===== config.mk =====
export PLATFORM = ihp-sg13g2
export DESIGN_NAME = fp_spi_cmd_sequencer
export DESIGN_NICKNAME = d
export VERILOG_FILES = /design/src/rtl/fp_spi_cmd_sequencer.sv
export SDC_FILE = /design/constraint.sdc
export NUM_CORES = 1
export LEC_CHECK = 0
export BUFFER_PORTS_ARGS = -buffer_cell sg13g2_buf_4
export CAP_MARGIN = 20
export CORE_MARGIN = 35
export CORE_UTILIZATION = 62
export DETAILED_ROUTE_END_ITERATION = 10
export GPL_ROUTABILITY_DRIVEN = 0
export HOLD_SLACK_MARGIN = 0.03
export PLACE_DENSITY = 0.92
export SLEW_MARGIN = 20
export SYNTH_ARGS = -nofsm -noshare
export SYNTH_HDL_FRONTEND = slang
export SYNTH_SLANG_ARGS = --single-unit

===== constraint.sdc =====
create_clock -name SCLK -period 2.6 [get_ports SCLK]
set_clock_uncertainty 0.1 [all_clocks]
set_input_delay 0.26 -clock SCLK [delete_from_list [all_inputs] [get_ports SCLK]]
set_output_delay 0.26 -clock SCLK [all_outputs]
set_load 0.02 [all_outputs]

===== src/rtl/fp_spi_cmd_sequencer.sv =====
// Front-panel SPI command sequencer: frames bytes, decodes commands, drives LED/PWM registers and MISO.
// Optional LED readback command (8'h02) is enabled by defining FP_SPI_LED_READBACK_EN.
module fp_spi_cmd_sequencer #(
    parameter logic [7:0] WRITE_LED_PORT = 8'h01,
    parameter logic [7:0] WRITE_PWM_PORT = 8'h04,
    parameter logic [7:0] READ_CHIP_ID   = 8'h06,
    parameter logic [7:0] READ_STATUS    = 8'h07,
    parameter logic [7:0] CHIP_ID        = 8'h71,
    parameter int         NUM_PWM        = 2
) (
    input  logic                 SCLK,
    input  logic                 BITCNT_RST,
    input  logic                 SS,
    input  logic                 MOSI,
    output logic                 MISO,
    output logic [3:0]           LEDPORT,
    output logic [8*NUM_PWM-1:0] PWMPORT,
    output logic                 BYTE_STB,
    output logic                 CMD_ERR
);

    typedef enum logic [1:0] {S_CMD, S_DATA, S_ERR} state_t;

    localparam logic [2:0] PTR_LAST = 3'(NUM_PWM - 1);
`ifdef FP_SPI_LED_READBACK_EN
    localparam logic [7:0] READ_LED_PORT = 8'h02;
`endif

    state_t               r_state;
    logic [2:0]           r_bit_cnt;
    logic [6:0]           r_rx_shift;
    logic [7:0]           r_cmd;
    logic [7:0]           r_tx_byte;
    logic [2:0]           r_pwm_ptr;
    logic [3:0]           r_err_cnt;
    logic                 r_led_first;
    logic                 r_miso;
    logic [3:0]           r_led;
    logic [8*NUM_PWM-1:0] r_pwm;
    logic                 r_byte_stb;
    logic                 r_cmd_err;

    logic [7:0]           w_byte;
    logic                 w_done;
    logic                 w_cmd_valid;
    logic [7:0]           w_resp;

    // The byte completing this edge includes the bit currently on MOSI.
    assign w_byte = {MOSI, r_rx_shift};
    assign w_done = (r_bit_cnt == 3'd7);

    always_comb begin
        w_cmd_valid = 1'b0;
        w_resp      = 8'h00;
        if (w_byte == WRITE_LED_PORT || w_byte == WRITE_PWM_PORT) begin
            w_cmd_valid = 1'b1;
        end else if (w_byte == READ_CHIP_ID) begin
            w_cmd_valid = 1'b1;
            w_resp      = CHIP_ID;
        end else if (w_byte == READ_STATUS) begin
            w_cmd_valid = 1'b1;
            w_resp      = {r_err_cnt, 1'b0, r_pwm_ptr};
`ifdef FP_SPI_LED_READBACK_EN
        end else if (w_byte == READ_LED_PORT) begin
            w_cmd_valid = 1'b1;
            w_resp      = {4'b0000, r_led};
`endif
        end
    end

    always_ff @(posedge SCLK or posedge BITCNT_RST) begin
        if (BITCNT_RST) begin
            r_state     <= S_CMD;
            r_bit_cnt   <= 3'd0;
            r_rx_shift  <= 7'd0;
            r_cmd       <= 8'h00;
            r_tx_byte   <= 8'h00;
            r_pwm_ptr   <= 3'd0;
            r_err_cnt   <= 4'd0;
            r_led_first <= 1'b0;
            r_miso      <= 1'b0;
            r_led       <= 4'd0;
            r_pwm       <= '0;
            r_byte_stb  <= 1'b0;
            r_cmd_err   <= 1'b0;
        end else if (SS) begin
            r_state    <= S_CMD;
            r_bit_cnt  <= 3'd0;
            r_rx_shift <= 7'd0;
            r_pwm_ptr  <= 3'd0;
            r_miso     <= 1'b0;
            r_byte_stb <= 1'b0;
            r_cmd_err  <= 1'b0;
        end else begin
            r_rx_shift <= w_byte[7:1];
            r_bit_cnt  <= r_bit_cnt + 3'd1;
            r_byte_stb <= w_done;
            case (r_state)
                S_CMD: begin
                    if (w_done) begin
                        if (w_cmd_valid) begin
                            r_state     <= S_DATA;
                            r_cmd       <= w_byte;
                            r_tx_byte   <= w_resp;
                            r_miso      <= w_resp[0];
                            r_led_first <= 1'b1;
                        end else begin
                            r_state   <= S_ERR;
                            r_cmd_err <= 1'b1;
                            r_miso    <= 1'b0;
                            if (r_err_cnt != 4'hF) begin
                                r_err_cnt <= r_err_cnt + 4'd1;
                            end
                        end
                    end
                end
                S_DATA: begin
                    // Presents the next response bit; wraps to bit 0 so reads repeat per byte.
                    r_miso <= r_tx_byte[r_bit_cnt + 3'd1];
                    if (w_done) begin
                        if (r_cmd == WRITE_LED_PORT) begin
                            if (r_led_first) begin
                                r_led <= w_byte[3:0];
                            end
                            r_led_first <= 1'b0;
                        end
                        if (r_cmd == WRITE_PWM_PORT) begin
                            for (int n = 0; n < NUM_PWM; n++) begin
                                if (r_pwm_ptr == 3'(n)) begin
                                    r_pwm[8*n +: 8] <= w_byte;
                                end
                            end
                            r_pwm_ptr <= (r_pwm_ptr == PTR_LAST) ? 3'd0 : r_pwm_ptr + 3'd1;
                        end
                    end
                end
                S_ERR: begin
                    r_miso <= 1'b0;
                end
                default: begin
                    r_state <= S_CMD;
                end
            endcase
        end
    end

    assign MISO     = r_miso;
    assign LEDPORT  = r_led;
    assign PWMPORT  = r_pwm;
    assign BYTE_STB = r_byte_stb;
    assign CMD_ERR  = r_cmd_err;

endmodule


==> results of run 1 <==
==> registers in the layout (all words and copies together), names as in the netlist, 2 cells and up <==
| signal | flops |
|---|---|
| PWMPORT | 16 |
| r_cmd | 8 |
| r_rx_shift | 7 |
| r_tx_byte | 7 |
| LEDPORT | 4 |
| r_err_cnt | 4 |
| r_bit_cnt | 3 |
| r_pwm_ptr | 3 |
| r_state | 2 |
==> cells by family (layout without fill, tap and decap cells) <==
family          count (synthesis)  after routing
simple gates                   82             82
flops                          58             58
compound gates                 27             27
mux                            25             25
buf+inv                        19             75
xor+xnor                        4              4
==> routing by layer <==
layer | part of all wire | vias up | wire [um]
Metal5 | 0 | - | 0
Metal2 | 0.57 | 815 | 4320
Metal1 | - | 885 | -
Metal4 | 0.016 | 0 | 122
Metal3 | 0.42 | 20 | 3150
==> placed cells by master, fill, tap and decap left out, drive strengths merged, types with 2 or more instances in the layout <==
cell and instances:
nand3b 2, nor3 5, nor2b 10, xnor2 2, or2 2, xor2 2, buf 59, nor4 2
a21o 2, mux2 25, inv 15, and3 3, nand2 15, dfrbpq 58, nand2b 7, or4 2
o21ai 19, a21oi 5, nand3 8, and4 3, nor2 14, and2 8
==> area by class of cell <==
cell class              count  share of cell area
clock buffers              17              0.0730
flip-flops and latches     58               0.530
multi-input cells         138               0.287
clock inverters             6             0.00609
repair buffers             43              0.0950
inverters                   9             0.00913
==> worst max path at each step <==
stage | startpoint | to | slack, ns | cells after the start
5_1_grt | r_bit_cnt[1] | r_tx_byte[7] | 0.80 | 6
3_3_place_gp | r_bit_cnt[1] | r_tx_byte[6] | 1.07 | 6
6_report | r_bit_cnt[1] | r_tx_byte[4] | 0.93 | 6
4_1_cts | r_bit_cnt[1] | r_tx_byte[4] | 0.96 | 6
3_5_place_dp | r_bit_cnt[1] | r_tx_byte[7] | 0.99 | 6
2_1_floorplan | BITCNT_RST | BYTE_STB | 1.02 | 1
==> metrics by stage <==
step	area, um2	hold slack, ns	util	instances	setup slack, ns
2_1_floorplan	4570	0.152	-	215	1.02
3_3_place_gp	4920	0.164	0.726	247	1.07
3_5_place_dp	4920	0.167	0.726	247	0.985
4_1_cts	5370	0.0888	0.791	271	0.956
5_1_grt	5370	0.0917	0.791	271	0.797
6_report	5370	0.0980	0.791	271	0.929
==> power groups by stage <==
stage | Combinational (uW) | Sequential (uW) | Clock (uW)
floorplan | 29.7 | 1230 | 0
global placement | 36.0 | 1230 | 0
detailed placement | 37.6 | 1230 | 0
CTS | 38.7 | 1220 | 729
global route | 42.3 | 1220 | 768
finish | 38.6 | 1220 | 716
==> what timing repair did <==
| action | in CTS | in global routing |
|---|---|---|
| resized for setup | 0 | 0 |
| hold buffers | 1 | 0 |
| hold endpoints to repair | 3 | 0 |
==> worst min-delay path, stage by stage <==
cell and delay (ns):
buf_4 0.08, nor4_2 0.05, o21ai_1 0.04, nand2b_1 0.06
==> run summary, run 1 <==
flops & latches, synth - 58
endpoint type of the worst setup path - flop
most frequent cell after synthesis - dfrbpq_1
Top FF cell, synth - dfrbpq_1
Cell Rows - 21
CP max FO - 8
part of the power in registers - 0.618
register area - 2840 um2
Post-synth top cells - 58 x dfrbpq_1, 23 x mux2_1, 19 x o21ai_1
Relative slew margins - 0.883
DP Wirelength - 5.66 mm
Iter 0 DRT Violations - 117
syn avg cell area - 21.2 um2
Ys Warns - 1
Leakage - 0.135 uW
max-fanout violation count - 1
Ports - 27
fill cell count - 229
CTS root buffer - buf_4
complex-gate fraction of the synthesized area - 0.0564
drt drc - 0
Post-Syn Area - 4570 um2
htree depth - 4
multiplexer share of the synthesized area - 0.100
Comb power frac - 0.020
TritonCTS clock tree - done
Buf/Inv on CP - 2
Slowest-stage cell, CP - nand3_1
ANT nets after route - 0
Metal2 Resource Use GR - 0.116
post-synthesis xor/xnor area fraction - 0.0127
initial antenna violation count - 0
setup_tns - 0 ns
hold path cells - 4
CP cell instances - nand3_1, nor4_2, nand3_1, buf_1, buf_1, o21ai_1
min-delay worst type - in -> reg
Initial Utilization - 0.673
Die Ht - 156 um
Syn Inst Count - 215
max frequency - 0.598 GHz
Crit Path Class - reg -> reg
setup bufs post-CTS - 0
first-pass GRT wire length - 11.9 mm
r2r endpoint - r_tx_byte[4]
worst-case reg-to-reg path depth - 6
Clock Path Buffers - 2
share of layout cells above drive strength 1 - 0.177
endpoints failing setup - 0
Die X - 156 um
vias per cell - 6.35
Hold EP - r_led_first
Worst VDD drop - 3200 uV
Num Clock Sinks - 58
CTS clk-pin slew, worst paths - 0.03 ns
Nets - 271
status - finished with violations
largest net degree at the start of global routing - 17
Ant. Diodes - 0
period utilisation layout - 0.643
top cell type's share of synthesized area - 0.622
Net Count, Synth - 219
Seq/Total Area, Yosys - 0.622
tap cell count - 0
violated checks - fanout limit
Metal3 Use GR - 0.0673
Pwr Total - 1970 uW
vias in the first global route - 1776
core box area - 6780 um2
pins over their slew limit - 0
sw frac - 0.141
DR vias - 1720
grt ovf - 0
Num CTS Buffers - 17
final hold violation count - 0
GRT Max-Usage Layer - Metal2
gr usage total - 0.0445
die area - 24300 um2
Netlist cell types - 29
synthesis-to-layout area growth - 17.5%
critical path launch point type - flop
sw power - 278 uW
Metal4 GRT Util - 0
Int Pwr - 1700 uW
Reg-to-Reg Start - r_bit_cnt[1]
setup slack, reg-to-reg - 0.93 ns
worst skew pair latency - 0.33 ns
P per Cell Area - 368 nW/um2
max cap viols - 0
main area contributors after synthesis - dfrbpq_1 62%, mux2_1 9.1%, o21ai_1 3.8%, nand2_1 2.4%, nor2_1 2.1%
CP arrival - 1.77 ns
Clk network pwr share - 0.363
combinational family with the most area after synthesis - simple AND/OR/NAND/NOR gates
Critical Path RT - 2.70 ns
WL final - 7.59 mm
RSZ-0062 raised after global routing - false
simple-gate share of the synthesized area - 0.168
multi-input combinational cell area - 1540 um2
Worst path max stage delay - 0.30 ns
drt pass-1 iters - 4
worst slew pin tran - 0.293 ns
top cell type by total area after synthesis - dfrbpq_1
hold_sp - SS
minimum clock period - 1.67 ns
crit-path leading delay family - simple AND/OR/NAND/NOR gates
IO buf count - 26
drt wl/cell - 28.0 um
No activity file was read; power rests on OpenSTA's default activity.
==> run 2: changes to the inputs <==
Settings changed: CORE_UTILIZATION 62 to 57, PLACE_DENSITY 0.92 to 0.86.
Clock period 2.6 ns to 1.58 ns, I/O delays scaled along.
==> run 2 against run 1 <==
  * The run still ends with fanout limit unresolved
  * Register-to-register slack got worse by 0.82 ns
  * Critical path type unchanged
  * Sequential share of layout area fell by 0.85 points
  * Critical endpoint is now PWMPORT[12]
  * Wire length down 1.5%
  * Setup slack worse by 0.82 ns
  * Die area increased by 4.8%
  * Non-clock buffer count grew 8
  * Fmax increased by 14%
==> run summary, run 2 (synthesis gave the netlist of run 1 again) <==
vias per cell - 6.17 (-2.8%)
drt wl/cell - 26.8 um (-4.3%)
CP max FO - 8 (unchanged)
CP arrival - 1.57 ns (-0.20 ns)
CTS root buffer - buf_4
initial antenna violation count - 0 (unchanged)
setup slack at placement - 0.129 ns (-0.856 ns)
part of the power in registers - 0.616 (-0.002)
synthesis-to-layout area growth - 19.4%
max cap viols - 0 (unchanged)
die area - 25400 um2 (+4.8%)
endpoint type of the worst setup path - flop
Comb power frac - 0.021 (about the same)
P per Cell Area - 598 nW/um2 (+62%)
Worst VDD drop - 3530 uV (+10%)
critical path launch point type - flop
tap cell count - 0 (unchanged)
gr usage total - 0.0407 (-0.00372)
share of layout cells above drive strength 1 - 0.190 (+0.0128)
core box area - 7420 um2 (+9.5%)
TritonCTS clock tree - done
IO buf count - 26 (unchanged)
Pwr Total - 3260 uW (+65%)
first-pass GRT wire length - 11.8 mm (-0.61%)
Cell Rows - 22 (+4.8%)
WL Metal3 - 3.29 mm (+4.4%)
DP Wirelength - 5.72 mm (+1.2%)
final hold violation count - 0 (unchanged)
max-fanout violation count - 1 (unchanged)
Metal4 Routed Length - 104 um (-15%)
Critical Path RT - 1.68 ns (-1.02 ns)
final instance area - 5450 um2 (+1.6%)
largest net degree at the start of global routing - 17 (unchanged)
sw frac - 0.143 (+0.00190)
min-delay worst type - in -> async
fin worst setup slack - 0.113 ns (-0.816 ns)
Placed Area - 4980 um2 (+1.1%)
Ant. Diodes - 0 (unchanged)
worst slew pin tran - 0.233 ns (-0.0600 ns)
drt drc - 0 (unchanged)
ANT nets after route - 0 (unchanged)
Ports - 27 (unchanged)
CTS clk-pin slew, worst paths - 0.03 ns (about the same)
fill cell count - 286 (+25%)
Num Clock Sinks - 58 (unchanged)
minimum clock period - 1.47 ns (-0.204 ns)
register area - 2840 um2 (unchanged)
max frequency - 0.682 GHz (+14%)
Die X - 160 um (+2.4%)
Die Ht - 160 um (+2.4%)
grt ovf - 0 (unchanged)
Num CTS Buffers - 17 (unchanged)
RSZ-0062 raised after global routing - false
vias in the first global route - 1808 (+1.8%)
endpoints failing setup - 0 (unchanged)
pins over their slew limit - 0 (unchanged)
Crit Path Class - reg -> reg
violated checks - fanout limit
Initial Utilization - 0.615 (-0.0583)
drt pass-1 iters - 4 (unchanged)
Clock Path Buffers - 2 (unchanged)
Metal2 WL - 4.08 mm (-5.4%)
status - finished with violations
Clk network pwr share - 0.363 (about the same)
WL final - 7.48 mm (-1.5%)
worst skew pair latency - 0.32 ns (about the same)
DR vias - 1721 (+0.058%)
Int Pwr - 2790 uW (+65%)
period utilisation layout - 0.929 (+0.286)
most common cell after layout, fill and taps aside - dfrbpq_1
multi-input combinational cell area - 1540 um2 (unchanged)
sw power - 465 uW (+67%)
setup_tns - 0 ns (unchanged)
htree depth - 4 (unchanged)
Leakage - 0.170 uW (+26%)
Relative slew margins - 0.907 (+0.0239)
Iter 0 DRT Violations - 170 (+45%)
max reg flops - 16 (unchanged)
commonest cells after routing, fill and taps aside - 58 x dfrbpq_1, 29 x buf_4, 23 x mux2_1
Nets - 279 (+3.0%)
[run 2: changes by cell type in the layout (fill, tap and decap cells not counted), sizes merged]
cell and delta:
buf +7, dlygate4sd3 +1
[run 2: path summary, 6_finish.rpt]
| check | depth (start not counted) | from | end | slack [ns] |
|---|---|---|---|---|
| min reg2reg | 1 | r_cmd[7] | r_cmd[7] | 0.17 |
| max in group asynchronous | 4 | BITCNT_RST | r_bit_cnt[2] | 0.87 |
| max reg2reg | 5 | r_bit_cnt[1] | PWMPORT[12] | 0.11 |
| min | 2 | BITCNT_RST | PWMPORT[6] | 0.07 |
| min in group SCLK | 1 | r_cmd[7] | r_cmd[7] | 0.17 |
| max | 5 | r_bit_cnt[1] | PWMPORT[12] | 0.11 |
[run 2: metrics by stage]
step | hold slack [ns] | utilization | instances
4_1_cts | 0.0652 | 0.732 | 278
3_5_place_dp | 0.164 | 0.671 | 253
6_report | 0.0657 | 0.734 | 279
2_1_floorplan | 0.148 | - | 215
3_3_place_gp | 0.164 | 0.671 | 253
5_1_grt | 0.0604 | 0.734 | 279
[run 2: metal layers]
metal	vias to the layer above	GRT usage	share of wire
Metal1	909	-	-
Metal2	785	0.103	0.55
Metal3	27	0.0644	0.44
Metal4	0	0	0.014
Metal5	-	0	0
[run 2: repair_timing]
item | 4_1_cts | 5_1_grt
hold endpoints to repair | 4 | 0
setup buffers | 0 | 1
gates resized for setup | 0 | 0
hold buffers | 2 | 0
endpoints found under the setup margin | 0 | 2
[run 2: final cells by class]
type / count / share of cell area
Clock buffer: 17 / 0.0719
Inverter: 9 / 0.00899
Sequential cell: 58 / 0.521
Clock inverter: 6 / 0.00599
Multi-Input combinational cell: 138 / 0.283
Timing Repair Buffer: 51 / 0.109
[run 2: worst max-delay path, stage by stage, from the launching register on]
cell	delay, ns
dfrbpq_1	0.27
nand3_1	0.19
buf_4	0.14
nor4_2	0.14
and3_1	0.30
mux2_1	0.21
[run 2: power groups by stage]
stage	registers, uW	logic [uW]	clock network, uW
after CTS	2010	67.9	1190
after global placement	2020	62.0	0
after detailed placement	2030	64.4	0
final	2010	67.8	1180
after floorplan	2020	48.8	0
after global routing	2010	73.8	1260
==> run 3: changes to the inputs <==
Settings changed: CORE_UTILIZATION 57 to 62, PLACE_DENSITY 0.86 to 0.92.
Clock period 1.58 ns to 1.7 ns, I/O delays scaled along.
==> run 3 against run 2 <==
  * The run still ends with fanout limit unresolved
  * Fmax is 6.6% lower
  * Clock power decreased by 7%
  * Cell count fell by 0.36%
  * Count of clock-buffer cells in the layout unchanged
  * Critical path type unchanged
==> run summary, run 3 (synthesis gave the netlist of run 1 again) <==
CP max FO - 8 (unchanged)
critical path launch point type - flop
register area - 2840 um2 (unchanged)
drt drc - 0 (unchanged)
drt wl/cell - 28.6 um (+6.6%)
status - finished with violations
min-delay worst type - in -> async
fill cell count - 234 (-18%)
Initial Utilization - 0.673 (+0.0583)
Leakage - 0.130 uW (-23%)
period utilisation layout - 0.924 (-0.00446)
CTS clk-pin slew, worst paths - 0.03 ns (about the same)
WL final - 7.95 mm (+6.2%)
minimum clock period - 1.57 ns (+0.104 ns)
tap cell count - 0 (unchanged)
max reg flops - 16 (unchanged)
gr usage total - 0.0459 (+0.00518)
most common cell after layout, fill and taps aside - dfrbpq_1
IO buf count - 26 (unchanged)
worst slew pin tran - 0.264 ns (+0.0308 ns)
setup slack, reg-to-reg - 0.13 ns (+0.02 ns)
CP arrival - 1.68 ns (+0.11 ns)
Iter 0 DRT Violations - 146 (-14%)
Nets - 278 (-0.36%)
synthesis-to-layout area growth - 18.8%
r2r endpoint - r_cmd[1]
Reg-to-Reg Start - r_bit_cnt[1]
Relative slew margins - 0.895 (-0.0123)
share of layout cells above drive strength 1 - 0.173 (-0.0173)
crit-path leading delay family - simple AND/OR/NAND/NOR gates
Metal2 WL - 4.30 mm (+5.3%)
htree depth - 4 (unchanged)
CP Depth - 6 (+1)
worst-case reg-to-reg path depth - 6 (+1)
max cap viols - 0 (unchanged)
Buf/Inv on CP - 2 (+1)
Crit Path Class - reg -> reg
Die Ht - 156 um (-2.3%)
commonest cells after routing, fill and taps aside - 58 x dfrbpq_1, 27 x buf_4, 23 x mux2_1
violated checks - fanout limit
Clock Path Buffers - 2 (unchanged)
core box area - 6780 um2 (-8.7%)
endpoints failing setup - 0 (unchanged)
Critical Path RT - 1.81 ns (+0.13 ns)
Ant. Diodes - 0 (unchanged)
Num CTS Buffers - 17 (unchanged)
Metal4 Routed Length - 342 um (+230%)
DP Wirelength - 5.84 mm (+2.0%)
final hold violation count - 0 (unchanged)
die area - 24300 um2 (-4.6%)
RSZ-0062 raised after global routing - false
Die X - 156 um (-2.3%)
grt ovf - 0 (unchanged)
setup_tns - 0 ns (unchanged)
CP cell instances - nand3_1, buf_1, nor4_2, nand3_1, buf_1, mux2_1
Worst VDD drop - 4580 uV (+30%)
max frequency - 0.637 GHz (-6.6%)
Cell Rows - 21 (-4.5%)
multi-input combinational cell area - 1540 um2 (unchanged)
ANT nets after route - 0 (unchanged)
DR vias - 1816 (+5.5%)
Worst path max stage delay - 0.27 ns (-0.03 ns)
vias in the first global route - 1768 (-2.2%)
largest net degree at the start of global routing - 17 (unchanged)
drt pass-1 iters - 4 (unchanged)
endpoint type of the worst setup path - flop
Num Clock Sinks - 58 (unchanged)
CTS root buffer - buf_4
P per Cell Area - 559 nW/um2 (-6.5%)
vias per cell - 6.53 (+5.9%)
WL Metal3 - 3.31 mm (+0.39%)
Gates resized, CTS repair - 0 (unchanged)
TritonCTS clock tree - done
setup slack at placement - 0.151 ns (+0.0215 ns)
fin worst setup slack - 0.129 ns (+0.0161 ns)
Ports - 27 (unchanged)
first-pass GRT wire length - 12.0 mm (+1.2%)
worst skew pair latency - 0.33 ns (about the same)
Slowest-stage cell, CP - dfrbpq_1
max-fanout violation count - 1 (unchanged)
initial antenna violation count - 0 (unchanged)
pins over their slew limit - 0 (unchanged)
[run 3: cell count changes in the layout (fill, tap and decap cells not counted)]
cell / delta
buf_1: +4
buf_4: -2
buf_2: -3
[run 3: worst max path at each step]
stage	endpoint	start	slack (ns)
2_1_floorplan	BYTE_STB	BITCNT_RST	0.21
3_3_place_gp	r_cmd[1]	r_bit_cnt[1]	0.27
3_5_place_dp	r_cmd[1]	r_bit_cnt[1]	0.15
4_1_cts	r_cmd[1]	r_bit_cnt[1]	0.08
5_1_grt	r_cmd[1]	r_bit_cnt[1]	0.06
6_report	r_cmd[1]	r_bit_cnt[1]	0.13
[run 3: layout make-up]
type	count	share of cell area
clock buffers	17	0.0722
clock inverters	6	0.00602
inverters	9	0.00903
multi-input cells	138	0.284
flip-flops and latches	58	0.524
repair buffers	50	0.105
[run 3: timing repair]
item                                   CTS  global route
hold buffers                             2             0
setup endpoints to repair                0             3
endpoints found under the hold margin    4             0
setup buffers                            0             3
[run 3: metrics by stage]
stage	power, uW	utilization	cell area, um2	hold slack (ns)	cells
6_report	3030	0.800	5430	0.0955	278
4_1_cts	3040	0.797	5400	0.0822	275
3_3_place_gp	1940	0.729	4950	0.162	250
2_1_floorplan	1930	-	4570	0.152	215
5_1_grt	3110	0.800	5430	0.0799	278
3_5_place_dp	1940	0.729	4950	0.168	250
[run 3: worst register-to-register path: stages, from the launching register on]
cell and delay [ns]:
dfrbpq_1 0.27, nand3_1 0.22, buf_1 0.16, nor4_2 0.17
nand3_1 0.23, buf_1 0.17, mux2_1 0.15
[run 3: per-layer routing]
layer	global-route usage	vias to the layer above	part of all wire
Metal2	0.122	855	0.54
Metal3	0.0673	57	0.42
Metal4	0.000183	0	0.043
Metal5	0	-	0
Metal1	-	904	-
[run 3: where the power goes]
part	internal, uW	switching (uW)
registers	1850	10.4
clock network	717	385
logic	24.0	38.7
total	2600	434
